===== src/rtl/prog_loader.sv =====
// ============================================================================
// Module      : prog_loader
// Description : Loads the CPU instruction memory from a framed byte stream.
//               Frame: SYNC, LEN_LO, LEN_HI, 2*LEN data bytes, CHK.
//               Each word is written low byte first. The CPU is held in reset
//               while a frame loads and is released only when the checksum
//               matches.
// Revision    : 1.0 - initial release
// ============================================================================
`timescale 1ns/1ps
`default_nettype none

module prog_loader #(
  parameter int          ADDR_W       = 11,
  parameter int          DATA_W       = 16,
  parameter logic [7:0]  SYNC_BYTE    = 8'hA5,
  parameter logic [23:0] TIMEOUT_CYC  = 24'd1_000_000,
  parameter bit          RUN_AT_RESET = 1'b1
) (
  input  logic              clk,
  input  logic              rst_n,
  input  logic [7:0]        in_data,
  input  logic              in_valid,
  output logic              in_ready,
  output logic              mem_we,
  output logic [ADDR_W-1:0] mem_adr,
  output logic [DATA_W-1:0] mem_din,
  output logic              cpu_rst_n,
  output logic              busy,
  output logic              done,
  output logic              err,
  output logic [1:0]        err_code,
  output logic [ADDR_W:0]   words_written
);

  typedef enum logic [3:0] {
    S_IDLE   = 4'd0,
    S_LEN_LO = 4'd1,
    S_LEN_HI = 4'd2,
    S_D_LO   = 4'd3,
    S_D_HI   = 4'd4,
    S_WRITE  = 4'd5,
    S_CHK    = 4'd6,
    S_DONE   = 4'd7,
    S_ERR    = 4'd8
  } state_t;

  localparam logic [1:0]  ERR_NONE = 2'b00;
  localparam logic [1:0]  ERR_LEN  = 2'b01;
  localparam logic [1:0]  ERR_CHK  = 2'b10;
  localparam logic [1:0]  ERR_TMO  = 2'b11;
  // Largest legal word count: one full memory.
  localparam logic [31:0] LEN_MAX  = 32'd1 << ADDR_W;

  state_t              state;
  logic [7:0]          len_lo;
  logic [ADDR_W:0]     len_q;
  logic [ADDR_W-1:0]   addr;
  logic [7:0]          lo_byte;
  logic [7:0]          csum;
  logic [23:0]         idle_cnt;

  logic                accept;
  logic                in_frame;
  logic                timeout_hit;
  logic [31:0]         len_full;
  logic                len_bad;
  logic [ADDR_W:0]     ww_next;

  assign accept   = in_valid & in_ready;
  assign in_frame = state inside {S_LEN_LO, S_LEN_HI, S_D_LO, S_D_HI, S_WRITE, S_CHK};
  // WRITE never accepts a byte, so it is left out; an accepted byte at the
  // limit beats the timeout.
  assign timeout_hit = (state inside {S_LEN_LO, S_LEN_HI, S_D_LO, S_D_HI, S_CHK}) &&
                       !accept && (idle_cnt >= TIMEOUT_CYC - 24'd1);
  assign len_full = {16'd0, in_data, len_lo};
  assign len_bad  = (len_full == 32'd0) || (len_full > LEN_MAX);
  assign ww_next  = words_written + 1'b1;

  // Idle-cycle counter: runs only inside a frame, cleared by every accepted byte.
  always_ff @(posedge clk or negedge rst_n) begin
    if (!rst_n) begin
      idle_cnt <= 24'd0;
    end else if (!in_frame || accept) begin
      idle_cnt <= 24'd0;
    end else begin
      idle_cnt <= idle_cnt + 24'd1;
    end
  end

  // Frame parser, memory writer and status outputs (all registered).
  always_ff @(posedge clk or negedge rst_n) begin
    if (!rst_n) begin
      state         <= S_IDLE;
      in_ready      <= 1'b1;
      mem_we        <= 1'b0;
      mem_adr       <= '0;
      mem_din       <= '0;
      cpu_rst_n     <= RUN_AT_RESET;
      busy          <= 1'b0;
      done          <= 1'b0;
      err           <= 1'b0;
      err_code      <= ERR_NONE;
      words_written <= '0;
      len_lo        <= 8'd0;
      len_q         <= '0;
      addr          <= '0;
      lo_byte       <= 8'd0;
      csum          <= 8'd0;
    end else if (timeout_hit) begin
      state    <= S_ERR;
      busy     <= 1'b0;
      err      <= 1'b1;
      err_code <= ERR_TMO;
    end else begin
      case (state)
        S_IDLE, S_DONE, S_ERR: begin
          // Non-sync bytes are accepted and dropped.
          if (accept && (in_data == SYNC_BYTE)) begin
            state         <= S_LEN_LO;
            cpu_rst_n     <= 1'b0;
            busy          <= 1'b1;
            done          <= 1'b0;
            err           <= 1'b0;
            err_code      <= ERR_NONE;
            words_written <= '0;
            csum          <= 8'd0;
            addr          <= '0;
          end
        end
        S_LEN_LO: begin
          if (accept) begin
            len_lo <= in_data;
            state  <= S_LEN_HI;
          end
        end
        S_LEN_HI: begin
          if (accept) begin
            if (len_bad) begin
              state    <= S_ERR;
              busy     <= 1'b0;
              err      <= 1'b1;
              err_code <= ERR_LEN;
            end else begin
              len_q <= len_full[ADDR_W:0];
              state <= S_D_LO;
            end
          end
        end
        S_D_LO: begin
          if (accept) begin
            lo_byte <= in_data;
            csum    <= csum + in_data;
            state   <= S_D_HI;
          end
        end
        S_D_HI: begin
          if (accept) begin
            csum     <= csum + in_data;
            mem_we   <= 1'b1;
            mem_adr  <= addr;
            mem_din  <= {in_data, lo_byte};
            in_ready <= 1'b0;
            state    <= S_WRITE;
          end
        end
        S_WRITE: begin
          // addr wraps to 0 only after the final word of a full-size frame,
          // where it is no longer used.
          mem_we        <= 1'b0;
          in_ready      <= 1'b1;
          addr          <= addr + 1'b1;
          words_written <= ww_next;
          state         <= (ww_next == len_q) ? S_CHK : S_D_LO;
        end
        S_CHK: begin
          if (accept) begin
            busy <= 1'b0;
            if (in_data == csum) begin
              state     <= S_DONE;
              done      <= 1'b1;
              cpu_rst_n <= 1'b1;
            end else begin
              state    <= S_ERR;
              err      <= 1'b1;
              err_code <= ERR_CHK;
            end
          end
        end
        default: begin
          state <= S_IDLE;
        end
      endcase
    end
  end

endmodule

`default_nettype wire


===== config.mk =====
export PLATFORM = ihp-sg13g2
export DESIGN_NAME = prog_loader
export DESIGN_NICKNAME = d
export VERILOG_FILES = /design/src/rtl/prog_loader.sv
export SDC_FILE = /design/constraint.sdc
export NUM_CORES = 1
export LEC_CHECK = 0
export ABC_AREA = 1
export BUFFER_PORTS_ARGS = -buffer_cell sg13g2_buf_2
export CORE_ASPECT_RATIO = 2
export CORE_MARGIN = 24
export CORE_UTILIZATION = 30
export DETAILED_ROUTE_END_ITERATION = 7
export PLACE_DENSITY = 0.47
export SLEW_MARGIN = 20
export SYNTH_ARGS = -nofsm -noshare
export SYNTH_HDL_FRONTEND = slang
export SYNTH_SLANG_ARGS = --single-unit

===== constraint.sdc =====
create_clock -name clk -period 3 [get_ports clk]
set_input_delay 0.45 -clock clk [delete_from_list [all_inputs] [get_ports clk]]
set_output_delay 0.45 -clock clk [all_outputs]
set_load 0.01 [all_outputs]

==> run summary, run 1 <==
The run finished, with violations left. The final reports fail on fanout limit. The share of layout cells above drive strength 1 came out at 0.153. The arrival time of the worst setup path was 2.18 ns; the clock-pin slew on the worst setup and hold paths was 0.02 ns. Counting distinct cell types in the post-synthesis netlist gives 26. The run gives 3 as the maximum number of buffers from clock root to sink. Across the VDD grid, the largest voltage drop is 0.00394 V.

The remaining global-route overflow came out at 0. At the end of routability-driven placement, the weighted congestion stood at 0.499. The tools report the setup violation total in the final timing report as 0. For the HPWL reported at the end of detailed placement, the log shows 16.6 mm.

The power density relative to cell area was 494 nW/µm². The flow inserted 0 tap cells. The net switching power of the design is 1.48 mW, and the largest net degree at the start of global routing is 17. The hold violation total from the final report is 0. The detailed router used layers up to and including Metal5. At the pin with the least slew margin, the transition time is 0.374 ns. Setup repair after global routing left no endpoint under its margin.

Measured along the y axis, the die boundary spans 313 µm. Relative to the synthesized area, the layout overhead comes to 21.1%. Between clock sinks in the finished design, the worst skew comes to 0.00417 ns. Across all setup checks in the final design, the least slack found is 1.06 ns.

For the initial detailed-routing violation count, the log shows 296. The floorplan row count was 69. Based on the critical path, the design can be clocked at up to 0.515 GHz. Among cell families on the critical path, the largest total delay comes from buffers and inverters. For this run, the detailed router's first-pass iteration total came to 5. Dividing the detail-routed wire length by the instance count gives 26.9 µm.

The part of the total power dissipated in the clock network was 0.351; the width of the die was 181 µm. In this run the worst hold path is classified as reg -> reg. The tools report the endpoint of the lowest-slack register-to-register path as idle_cnt[11]$_DFF_PN0_. After synthesis the netlist holds a flip-flop and latch count of 122.

The worst setup path is launched from a flip-flop. The startpoint identified for the worst hold timing path is mem_adr[3]$_DFFE_PN0P_. In the final timing run, aggregate negative setup slack is 0 ns. The worst hold path endpoint was mem_adr[3]$_DFFE_PN0P_. The run gives 0 as the number of gates given a new drive strength after cts. The total clock buffers created by CTS came out at 49.

Along the worst hold path, the cell count comes to 2. For the post-synthesis sequential area ratio, the log shows 0.567. The worst relative slew slack was 0.851.

For the part of the total power dissipated in combinational logic, the log shows 0.173. The pre-CTS worst setup slack is 0.872 ns, and the CTS sink count is 122. In the final routing, the length of wire on Metal2 measures 12.5 mm. The post-route core utilization came out at 0.369.

TritonCTS built the clock tree. The largest individual stage delay along the critical path comes from the cell sg13g2_a21oi_1. Summing all flip-flop and latch instances after layout gives 5980 µm². The run gives 0.0529 as the overall fraction of global-route tracks in use.

In this run the tool buffered the top-level ports with 57 buffer cells. The H-tree was split into 5 levels. A synthesized cell averages 16.0 µm². The number of setup buffers added after CTS is 0. 0 antenna diodes ended up in the layout. The tools report the number of top-level pins as 58. Max-slew violation total from the final report: 0. The share of the synthesized area in the top cell type came out at 0.567. After detailed routing, the Metal3 layer carries 8.17 mm of wire. In this run the critical register-to-register path is launched from state[1]$_DFFE_PN0P_. The smallest clock period supported by the final layout is computed as 1.94 ns. Summed over all instances, the cell type with the most area after synthesis is sg13g2_dfrbpq_1.

Starting density of the core: 0.305. After detailed routing, the total wire length is 21.4 mm. The clock reaches the later pin of the worst-skew pair after 0.37 ns. The multi-input combinational cells in the finished layout cover a total of 4000 µm².

The count of fill cells added during filler insertion was 2232; the part of the cycle the worst path needs was 0.648. The part of the total power dissipated in sequential elements was 0.476; the net count of the mapped netlist was 671. Data on the critical path is required at its endpoint by 3.23 ns. The signal on the critical path passes through inv_1 > nand3b_1 > nor2_1 > inv_1 > a21oi_1 > inv_1 > buf_1 > buf_1 > nor3_1. By area the synthesized netlist is led by sg13g2_dfrbpq_1 57%, sg13g2_nand2_1 9.8%, sg13g2_o21ai_1 6.7%. The tools report the mapped cell area as 10500 µm².

The critical path contains buffers and inverters numbering 5 combined. The floorplan step defined a die boundary enclosing 56500 µm². In this run the static leakage power is 1430 nW. Largest fanout on the critical path: 7. Using the TritonRoute via totals, the vias-per-cell ratio works out to 6.04.

The post-synthesis instance total is 660. The total of warnings raised by yosys came out at 1. The number of antenna violations at the first check in global routing came out at 0. The critical path is of the reg -> reg type. The design draws 6.30 mW. The tools report the quantity of hold-fixing buffers added after cts as 0.

In this run the remaining antenna-violating nets after routing total 0. For the number of global-route vias before repair, the log shows 4955. The core region is 34600 µm². After detailed routing, the number of remaining DRC violations is 0.

The root buffer cell chosen for the clock tree is sg13g2_buf_8. The first global-routing pass estimated 33.7 mm of wire. Cell occurring most often along the worst timing path: sg13g2_inv_1. The max-fanout violation count was 1. The tools report the number of nets in the layout as 803. The setup slack of the worst register-to-register path was 1.06 ns. The switching power share of the total is 0.235.

The final route contains 4804 vias. On the worst path, the slowest cell contributes a delay of 0.28 ns. Metal4 layer wire length in the routed design: 702 µm.

Max-cap violations in this run came to 0. STA classifies the critical path endpoint as a flip-flop. Number of cells on the worst reg-to-reg path: 9. The cell internal power dissipation was 4.82 mW.
-- how the worst max path moves through the flow --
stage / startpoint / to / depth (start not counted)
floorplan: words_written[0]$_DFFE_PN0P_ / state[0]$_DFFE_PN0P_ / 15
CTS: state[1]$_DFFE_PN0P_ / idle_cnt[11]$_DFF_PN0_ / 9
finish: state[1]$_DFFE_PN0P_ / idle_cnt[11]$_DFF_PN0_ / 9
global route: state[1]$_DFFE_PN0P_ / idle_cnt[11]$_DFF_PN0_ / 9
global placement: in_data[0] / len_q[2]$_DFFE_PN0P_ / 11
detailed placement: in_data[0] / len_q[6]$_DFFE_PN0P_ / 11
-- cell usage in the layout (no fill, tap or decap), types with 9 or more instances in the layout --
master	n
sg13g2_nand2_1	143
sg13g2_dfrbpq_1	122
sg13g2_inv_1	86
sg13g2_o21ai_1	78
sg13g2_buf_2	57
sg13g2_nor2_1	55
sg13g2_buf_1	40
sg13g2_nor3_1	33
sg13g2_buf_8	33
sg13g2_nand3_1	24
sg13g2_a21oi_1	24
sg13g2_buf_16	16
sg13g2_xnor2_1	15
sg13g2_mux2_1	13
sg13g2_xor2_1	12
sg13g2_nand2b_1	9
sg13g2_nor4_1	9
-- area by class of cell --
cell class / instances / share of cell area
Clock buffer: 49 / 0.118
Clock inverter: 6 / 0.00256
Inverter: 81 / 0.0347
Multi-Input combinational cell: 441 / 0.313
Sequential cell: 122 / 0.468
Timing Repair Buffer: 97 / 0.0633
-- stage by stage --
stage / instance area (µm²) / cells / hold WS (ns)
floorplan: 10500 / 660 / 0.258
global placement: 11200 / 741 / 0.272
detailed placement: 11200 / 741 / 0.277
CTS: 12800 / 796 / 0.285
global route: 12800 / 796 / 0.303
finish: 12800 / 796 / 0.284
-- power groups by stage --
stage / Sequential (mW) / Clock [mW] / Combinational, mW
floorplan: 2.99 / 0 / 0.695
global placement: 3.02 / 0 / 1.09
detailed placement: 3.02 / 0 / 1.11
CTS: 3.01 / 2.24 / 1.12
global route: 3.05 / 2.32 / 1.25
finish: 3.00 / 2.21 / 1.09
-- cell families after synthesis --
logic type | Yosys count | synth area share
compound gates | 104 | 0.0899
xor+xnor | 27 | 0.0372
buf+inv | 97 | 0.0532
flops | 122 | 0.567
mux | 13 | 0.0224
simple gates | 297 | 0.230
-- layer usage --
layer / vias to the layer above / global-route usage
Metal5: - / 0
Metal4: 2 / 0
Metal3: 102 / 0.0729
Metal2: 2172 / 0.148
Metal1: 2528 / -
-- synth_stat cells, drive strengths merged --
cell	count
buf	16
nor2	59
nor2b	4
xnor2	15
nor4	10
nand2b	9
and2	2
a21oi	24
nand4	4
nor3	37
o21ai	78
mux2	13
inv	81
dfrbpq	122
nand2	147
nand3b	1
a22oi	2
xor2	12
nand3	24
-- worst register-to-register path: stages, from the launching register on --
cell	delay, ns
sg13g2_dfrbpq_1	0.18
sg13g2_inv_1	0.06
sg13g2_nand3b_1	0.14
sg13g2_nor2_1	0.27
sg13g2_inv_1	0.23
sg13g2_a21oi_1	0.28
sg13g2_inv_1	0.19
sg13g2_buf_1	0.18
sg13g2_buf_1	0.16
sg13g2_nor3_1	0.12
-- sequential cells by signal (all words and copies together) (netlist names), 2 cells and up --
signal and cells:
mem_adr 11, len_lo 8, state 4, addr 11, mem_din 16, err_code 2
len_q 12, csum 8, idle_cnt 24, words_written 12, lo_byte 8
No activity file was read; power rests on OpenSTA's default activity.
==> run 2, diff against run 1 <==
--- a/config.mk
+++ b/config.mk
@@ -5,13 +5,13 @@
 export SDC_FILE = /design/constraint.sdc
 export NUM_CORES = 1
 export LEC_CHECK = 0
-export ABC_AREA = 1
+export ABC_AREA = 0
 export BUFFER_PORTS_ARGS = -buffer_cell sg13g2_buf_2
 export CORE_ASPECT_RATIO = 2
 export CORE_MARGIN = 24
 export CORE_UTILIZATION = 30
 export DETAILED_ROUTE_END_ITERATION = 7
-export PLACE_DENSITY = 0.47
+export PLACE_DENSITY = 0.48
 export SLEW_MARGIN = 20
 export SYNTH_ARGS = -nofsm -noshare
 export SYNTH_HDL_FRONTEND = slang
==> constraint.sdc (replaced) <==
create_clock -name clk -period 1.7 [get_ports clk]
set_input_delay 0.255 -clock clk [delete_from_list [all_inputs] [get_ports clk]]
set_output_delay 0.255 -clock clk [all_outputs]
set_load 0.01 [all_outputs]
==> run 2 against run 1 <==
The run still ends with fanout limit unresolved; sequential power up 83%; global-route usage up 0.11 points; sequential share of layout area down 3.6 points; largest power group unchanged; area after synthesis up 11%; worst setup slack worse by 0.90 ns; register-to-register slack worse by 0.90 ns; flip-flop and latch count unchanged; design area up 8.2%; clock-buffer cell count unchanged.
==> run summary, run 2 <==
The run finished, with violations left. The final reports fail on fanout limit. The total of warnings raised by yosys was 1 (unchanged); the synthesis-stage register bit count was 122 (unchanged).

Arrival time of the worst setup path: 1.79 ns (-0.39 ns). The maximum number of buffers from clock root to sink was 3 (unchanged). The share of layout cells above drive strength 1 works out to 0.154 (+0.000392).

In this run the worst hold path is classified as in -> reg. The most repeated cell in the gate-level netlist after synthesis is sg13g2_dfrbpq_1. The hold violation total from the final report was 0 (unchanged). Residual antenna-violating net count after detailed routing: 0 (unchanged).

The wire length per cell after detailed routing is 29.4 µm (+9.3%). Register with the most flip-flops: idle_cnt. The total cell area at the placement stage was 12300 µm² (+9.2%); the count of different cell masters after synthesis was 35 (+35%). The logs give 2491 (+12%) for the count of fill cells added during filler insertion and 0 (unchanged) for the DRC violation count after routing. The port buffer count came out at 57 (unchanged). Number of global-route vias before repair: 5291 (+6.8%).

Placeable core region: 38400 µm² (+11%). The cell occurring most often along the worst timing path was sg13g2_nand4_1. The cell with the largest stage delay on the worst path is sg13g2_nor4_2. The tools report the post-synthesis sequential area ratio as 0.513 (-0.0540).

The run gives 0.303 (-0.00177) as the starting density of the core. The via count normalized by instance count is 6.32 (+4.7%). The worst setup path is captured at a flip-flop. The run gives 695 (+3.6%) as the net count of the mapped netlist. STA classifies the critical path startpoint as a flip-flop. The global placement routability congestion is 0.474 (-5.0%), and the number of H-tree levels is 5 (unchanged). For the number of placed instances, taps included, the log shows 764 (+3.1%). The most common flop cell mapped by yosys was sg13g2_dfrbpq_1. The width of the die is 187 µm (+3.8%). The post-route core utilization was 0.360 (-0.00970).

The most common library cell in the layout ignoring fill and taps was sg13g2_dfrbpq_1. For the Metal4 layer wire length in the routed design, the log shows 811 µm (+16%). From synthesis to final layout, the design area changed by 18.6%. The run gives 14.2 mm (+13%) as the length of routed wiring on Metal2.

The logs give 9.10 mm (+11%) for the length of routed Metal3 wiring and 0 (unchanged) for the remaining global-route overflow. The total wire length was 24.1 mm (+13%). For the initial detailed-routing violation count, the log shows 281 (-5.1%). The clock latency on the worst-skew pair is 0.37 ns (about the same), and the max-slew violation total from the final report is 0 (unchanged).

The number of nets in the layout was 827 (+3.0%). The run gives 0.0114 V (+190%) as the maximum VDD drop. Clock-pin slew on the worst setup and hold paths: 0.02 ns (about the same). The final critical delay including setup and external delays is 1.55 ns (-0.396 ns), and the largest net degree at the start of global routing is 17 (unchanged). The die area was 61200 µm² (+8.3%); the power density relative to cell area was 843 nW/µm² (+71%). By count the netlist is led by 122 x sg13g2_dfrbpq_1, 78 x sg13g2_o21ai_1, 61 x sg13g2_nor2_1, 60 x sg13g2_nand2_1, 42 x sg13g2_mux2_1. The synthesized design spends more area on one cell type than any other, namely sg13g2_dfrbpq_1. CTS sink count: 122 (unchanged). The overall fraction of global-route tracks in use is 0.0540 (+0.00112), and the number of top-level pins is 58 (unchanged). Delay contributed by the slowest stage of the critical path: 0.24 ns (-0.04 ns).

The setup violation total in the final timing report was 0 (unchanged). The tools report the via count as 5183 (+7.9%). The run gives 49 (unchanged) as the total clock buffers created by CTS. The number of detailed-routing iterations run before antenna repair was 4 (-1).

The tools report the worst relative slew slack as 0.843 (-0.00779). The part of the cycle the worst path needs works out to 0.910 (+0.262). Ranked by total cell area, the synthesized netlist is headed by sg13g2_dfrbpq_1 51%, sg13g2_mux2_1 6.5%, sg13g2_o21ai_1 6.1%.

Quantity of hold-fixing buffers added after cts: 0 (unchanged). The tapcell count came out at 0 (unchanged). For the maximum clock frequency, the log shows 0.646 GHz (+26%). The largest fanout on the critical path is 5 (-2), and the max-fanout violation count is 1 (unchanged). The number of cells in the finished layout apart from fillers is 820 (+3.0%), and the die outline height is 327 µm (+4.3%). The mean instance size in the synthesized netlist came out at 17.0 µm² (+6.6%). The count of maximum capacitance violations was 0 (unchanged); the maximum clock skew at final layout was 0.00504 ns (+0.000867 ns). The number of antenna violations at the first check in global routing is 0 (unchanged), and the HPWL reported at the end of detailed placement is 18.8 mm (+13%). The tools report the global-route wire length before repair as 37.5 mm (+11%). The worst setup path is of the reg -> reg kind. The required time at the worst-slack endpoint is 1.94 ns (-1.29 ns), and the mapped cell area is 11600 µm² (+11%). TritonCTS built the clock tree. Leaving out fill and tap cells, the most frequent cells in the layout are 122 x sg13g2_dfrbpq_1, 78 x sg13g2_o21ai_1, 67 x sg13g2_buf_1, 65 x sg13g2_buf_2, 61 x sg13g2_nor2_1. The leakage power was 1610 nW (+13%). The slew at the pin closest to its max-slew limit is 0.393 ns (+0.0195 ns), and the total negative slack is 0 ns (unchanged).

Post-route standard cell area excluding fillers: 13800 µm² (+8.2%). In the final layout, the registers with the most flip-flops are idle_cnt x24, mem_din x16. The master cell of the clock root buffer was sg13g2_buf_8. Traced cell by cell, the critical path runs through and4_1 > nand4_1 > nor4_2 > and2_1 > nand4_1 > xor2_1 > nor2_2. The share of the synthesized area in the top cell type was 0.513 (-0.0540); the post-layout total power was 11.7 mW (+85%).

For the antenna diode instance count, the log shows 0 (unchanged). The floorplan row count is 73 (+5.8%), and the flip-flop count of the largest register after layout is 24 (unchanged). Post-synthesis instance total: 684 (+3.6%).
run 2: cell count changes in the layout (fill, tap and decap cells not counted), moves of 9 or more:
cell            delta
sg13g2_and2_1     +15
sg13g2_buf_1      +27
sg13g2_inv_1      -48
sg13g2_mux2_1     +29
sg13g2_nand2_1    -83
sg13g2_nor3_1     -20
sg13g2_or2_1      +11
sg13g2_xnor2_1    +15
sg13g2_xor2_1      +9
run 2: cells by family (layout without fill, tap and decap cells):
| kind of cell | after synthesis | in the layout | share of synthesized area |
|---|---|---|---|
| multiplexers | 42 | 42 | 0.0654 |
| AO/OA/AOI/OAI | 124 | 124 | 0.103 |
| AND/OR/NAND/NOR | 257 | 257 | 0.196 |
| flip-flops | 122 | 122 | 0.513 |
| XOR/XNOR | 51 | 51 | 0.0636 |
| buffers and inverters | 88 | 224 | 0.0592 |
run 2: path summary, 6_finish.rpt:
kind	slack, ns	depth (start not counted)	to	startpoint
setup / recovery	0.15	7	idle_cnt[19]$_DFF_PN0_	idle_cnt[0]$_DFF_PN0_
min in group asynchronous	0.31	2	idle_cnt[6]$_DFF_PN0_	rst_n
max in group asynchronous	1.02	3	addr[3]$_DFFE_PN0P_	rst_n
setup reg to reg	0.15	7	idle_cnt[19]$_DFF_PN0_	idle_cnt[0]$_DFF_PN0_
hold / removal	0.13	3	csum[0]$_DFFE_PN0P_	in_data[0]
hold reg to reg	0.28	2	mem_din[12]$_DFFE_PN0P_	mem_din[12]$_DFFE_PN0P_
run 2: layout make-up:
cell class,instances,area (µm²),area share
Sequential cell,122,5980,0.433
Timing Repair Buffer,135,1130,0.0817
Clock inverter,6,32.7,0.00236
Multi-Input combinational cell,474,4980,0.361
Clock buffer,49,1500,0.109
Inverter,34,192,0.0139
run 2: what timing repair did:
item	CTS	global route
setup endpoints to repair	0	2
gates resized for setup	0	2
setup buffers	0	1
endpoints found under the hold margin	0	0
run 2: through the flow:
step / setup WS (ns) / hold WS, ns
2_1_floorplan: 0.209 / 0.262
3_3_place_gp: 0.161 / 0.277
3_5_place_dp: 0.0816 / 0.278
4_1_cts: 0.0456 / 0.0926
5_1_grt: -0.000965 / 0.101
6_report: 0.153 / 0.131
run 2: report_power, final:
| part | switching [mW] | total [mW] | internal [mW] |
|---|---|---|---|
| Clock | 1.09 | 3.88 | 2.79 |
| Sequential | 0.466 | 5.50 | 5.04 |
| Combinational | 1.27 | 2.26 | 0.995 |
run 2: layer usage:
metal | global-route usage | share of wire | vias to the layer above
Metal1 | - | - | 2693
Metal2 | 0.153 | 0.59 | 2357
Metal3 | 0.0715 | 0.38 | 133
Metal4 | 0.000719 | 0.034 | 0
Metal5 | 0 | 0 | -
run 2: critical path, delay by kind of cell (launching register included):
| kind | cells | cell delay [ns] |
|---|---|---|
| flops | 1 | 0.22 |
| xor+xnor | 1 | 0.14 |
| simple gates | 6 | 1.07 |
==> run 3, diff against run 2 <==
--- a/config.mk
+++ b/config.mk
@@ -12,6 +12,7 @@
 export CORE_UTILIZATION = 30
 export DETAILED_ROUTE_END_ITERATION = 7
 export PLACE_DENSITY = 0.48
+export REMOVE_ABC_BUFFERS = 1
 export SLEW_MARGIN = 20
 export SYNTH_ARGS = -nofsm -noshare
 export SYNTH_HDL_FRONTEND = slang
==> run 3 against run 2 <==
The run still ends with fanout limit unresolved; design area is 0.13% lower; global-route usage down 0.068 points; critical path depth stayed put; non-clock buffer count is 1 higher; die area unchanged; worst setup slack worse by 0.040 ns; critical endpoint unchanged; highest routed layer unchanged.
==> run summary, run 3 (synthesis results as in run 2) <==
The via count normalized by instance count was 6.34 (+0.30%). Slew at the pin closest to its max-slew limit: 0.420 ns (+0.0270 ns). Total buffers and inverters traversed by the critical path: 0 (unchanged). The die area was 61200 µm² (unchanged). The run gives 5980 µm² (unchanged) as the total area of sequential cells.

The run gives 1 (unchanged) as the max-fanout violation count. The run gives 0.832 (-0.0108) as the worst relative slew slack. The logs give 0 ns (unchanged) for the total negative slack and 0 (unchanged) for the quantity of hold-fixing buffers added after cts. The run gives 0 (unchanged) as the remaining global-route overflow. TritonCTS built the clock tree. The largest registers in the layout are idle_cnt x24, mem_din x16. For the antenna diode instance count, the log shows 0 (unchanged). The class of the worst hold path was in -> reg.

Leaving out fill and tap cells, the most frequent cells in the layout are 122 x sg13g2_dfrbpq_1, 78 x sg13g2_o21ai_1, 73 x sg13g2_buf_1, 62 x sg13g2_buf_2, 61 x sg13g2_nor2_1. The largest net degree at the start of global routing is 17 (unchanged), and the port buffer count is 57 (unchanged). The initial detailed-routing violation count came out at 373 (+33%).

The global placement routability congestion was 0.474 (+0.15%); the area added between synthesis and finish was 18.5%. The setup slack of the worst register-to-register path is 0.11 ns (-0.04 ns). Leaving out fill and tap cells, the most frequent cell in the layout is sg13g2_dfrbpq_1. The final critical delay including setup and external delays works out to 1.59 ns (+0.0396 ns). Startpoint type of the worst setup path: a flip-flop. The length of routed Metal3 wiring is 9.21 mm (+1.2%), and the flip-flop count of the largest register after layout is 24 (unchanged). The number of top-level pins was 58 (unchanged). The max-slew violation total from the final report was 0 (unchanged); the length of routed wiring on Metal2 was 14.1 mm (-0.68%). The power density relative to cell area came out at 846 nW/µm² (+0.35%). The logs give 5205 (+0.42%) for the via count and 18.4 mm (-2.1%) for the HPWL reported at the end of detailed placement.

Setup repair after global routing left no endpoint under its margin. The run gives 5258 (-0.62%) as the number of global-route vias before repair. The part of the cycle the worst path needs came out at 0.933 (+0.0233). The run gives 2479 (-0.48%) as the count of fill cells added during filler insertion. DRC violation count after routing: 0 (unchanged). Leakage power: 1620 nW (+0.20%). The clock-pin slew on the worst setup and hold paths was 0.03 ns (about the same); the maximum VDD drop was 0.00999 V (-13%). The maximum clock skew at final layout was 0.00831 ns (+0.00327 ns). STA classifies the critical path endpoint as a flip-flop. The number of nets in the layout was 828 (+0.12%).

Cell occurring most often along the worst timing path: sg13g2_nand4_1. The maximum number of buffers from clock root to sink is 3 (unchanged). The run finished, with violations left. The number of detailed-routing iterations run before antenna repair is 4 (unchanged). The logs give 1.83 ns (+0.04 ns) for the arrival time of the worst setup path and 5 (unchanged) for the number of H-tree levels. The global-route wire length before repair is 37.0 mm (-1.5%). The cell family contributing the most delay on the critical path was simple AND/OR/NAND/NOR gates. The final reports fail on fanout limit.

The tree is rooted in a sg13g2_buf_8. The register with the most flip-flops was idle_cnt. For the tapcell count, the log shows 0 (unchanged).

For the overall fraction of global-route tracks in use, the log shows 0.0533 (-0.000678). The number of placed instances, taps included is 764 (unchanged). The count of maximum capacitance violations was 0 (unchanged). The width of the die came out at 187 µm (unchanged). The least setup slack across all paths after layout is 0.113 ns (-0.0396 ns), and the post-route standard cell area excluding fillers is 13800 µm² (-0.13%). The logs give 0 (unchanged) for the residual antenna-violating net count after detailed routing and 49 (unchanged) for the total clock buffers created by CTS. The delay contributed by the slowest stage of the critical path is 0.24 ns (about the same), and the largest fanout on the critical path is 5 (unchanged). The logs give 38400 µm² (unchanged) for the placeable core region and 12200 µm² (-0.16%) for the total cell area at the placement stage. For the Metal4 layer wire length in the routed design, the log shows 520 µm (-36%). The cell with the largest stage delay on the worst path was sg13g2_nand4_1. For the hold violation total from the final report, the log shows 0 (unchanged).

The critical path goes through and4_1 > nand4_1 > nor4_2 > and2_1 > nand4_1 > xor2_1 > nor2_2. The tools report the area taken by multi-input logic gates as 4990 µm² (about the same). The share of layout cells above drive strength 1 came out at 0.147 (-0.00628). The run gives 0.109 ns (-0.0218 ns) as the final-layout worst hold slack.

The logs give 0.630 GHz (-2.5%) for the maximum clock frequency and 821 (+0.12%) for the number of cells in the finished layout apart from fillers. The clock latency on the worst-skew pair came out at 0.37 ns (about the same). The logs give 0.303 (unchanged) for the starting density of the core and 23.8 mm (-1.2%) for the total wire length. The worst setup path is of the reg -> reg kind.

For the required time at the worst-slack endpoint, the log shows 1.95 ns (about the same). The tools report the pre-CTS worst setup slack as 0.112 ns (+0.0304 ns). The die outline height was 327 µm (unchanged). The CTS sink count came out at 122 (unchanged). The run gives 0 (unchanged) as the number of antenna violations at the first check in global routing.

The wire length per cell after detailed routing is 29.0 µm (-1.3%). The run gives 0 (unchanged) as the setup violation total in the final timing report. The floorplan row count came out at 73 (unchanged).
## run 3: cell count changes in the layout (fill, tap and decap cells not counted)
cell,change
sg13g2_a21oi_2,+1
sg13g2_buf_2,-3
sg13g2_a21oi_1,-1
sg13g2_and4_1,+1
sg13g2_buf_8,-1
sg13g2_buf_4,-1
sg13g2_and4_2,-1
sg13g2_buf_1,+6
## run 3: tightest hold or removal path: stages
cell,delay [ns]
sg13g2_buf_2,0.09
sg13g2_nand2_1,0.04
sg13g2_o21ai_1,0.05
## run 3: cell type report
cell class,instances,share of cell area
Multi-Input combinational cell,474,0.361
Timing Repair Buffer,136,0.0802
Sequential cell,122,0.433
Clock inverter,6,0.00237
Clock buffer,49,0.109
Inverter,34,0.0139
## run 3: power by group
group          internal (mW)  switching, mW
sequential              5.04          0.467
clock                   2.79           1.12
combinational          0.991           1.26
total                   8.82           2.85
## run 3: through the flow
step,power [mW],util
floorplan,6.79,-
global placement,7.77,0.319
detailed placement,7.82,0.319
CTS,11.8,0.359
global route,12.3,0.359
finish,11.7,0.359
## run 3: per-layer routing
metal	GRT usage	share of wire	up-vias
Metal5	0	0	-
Metal4	0	0.022	0
Metal3	0.0728	0.39	100
Metal2	0.149	0.59	2401
Metal1	-	-	2704
## run 3: final timing paths
check	from	end	depth (start not counted)
setup / recovery	idle_cnt[0]$_DFF_PN0_	idle_cnt[19]$_DFF_PN0_	7
hold / removal	in_data[0]	csum[0]$_DFFE_PN0P_	3
setup reg to reg	idle_cnt[0]$_DFF_PN0_	idle_cnt[19]$_DFF_PN0_	7
hold reg to reg	mem_din[12]$_DFFE_PN0P_	mem_din[12]$_DFFE_PN0P_	2
max in group asynchronous	rst_n	len_lo[7]$_DFFE_PN0P_	3
min in group asynchronous	rst_n	idle_cnt[14]$_DFF_PN0_	1
## run 3: timing repair
item,CTS,global route
setup buffers,0,2
setup endpoints to repair,0,9
gates resized for setup,0,1
hold endpoints to repair,0,0
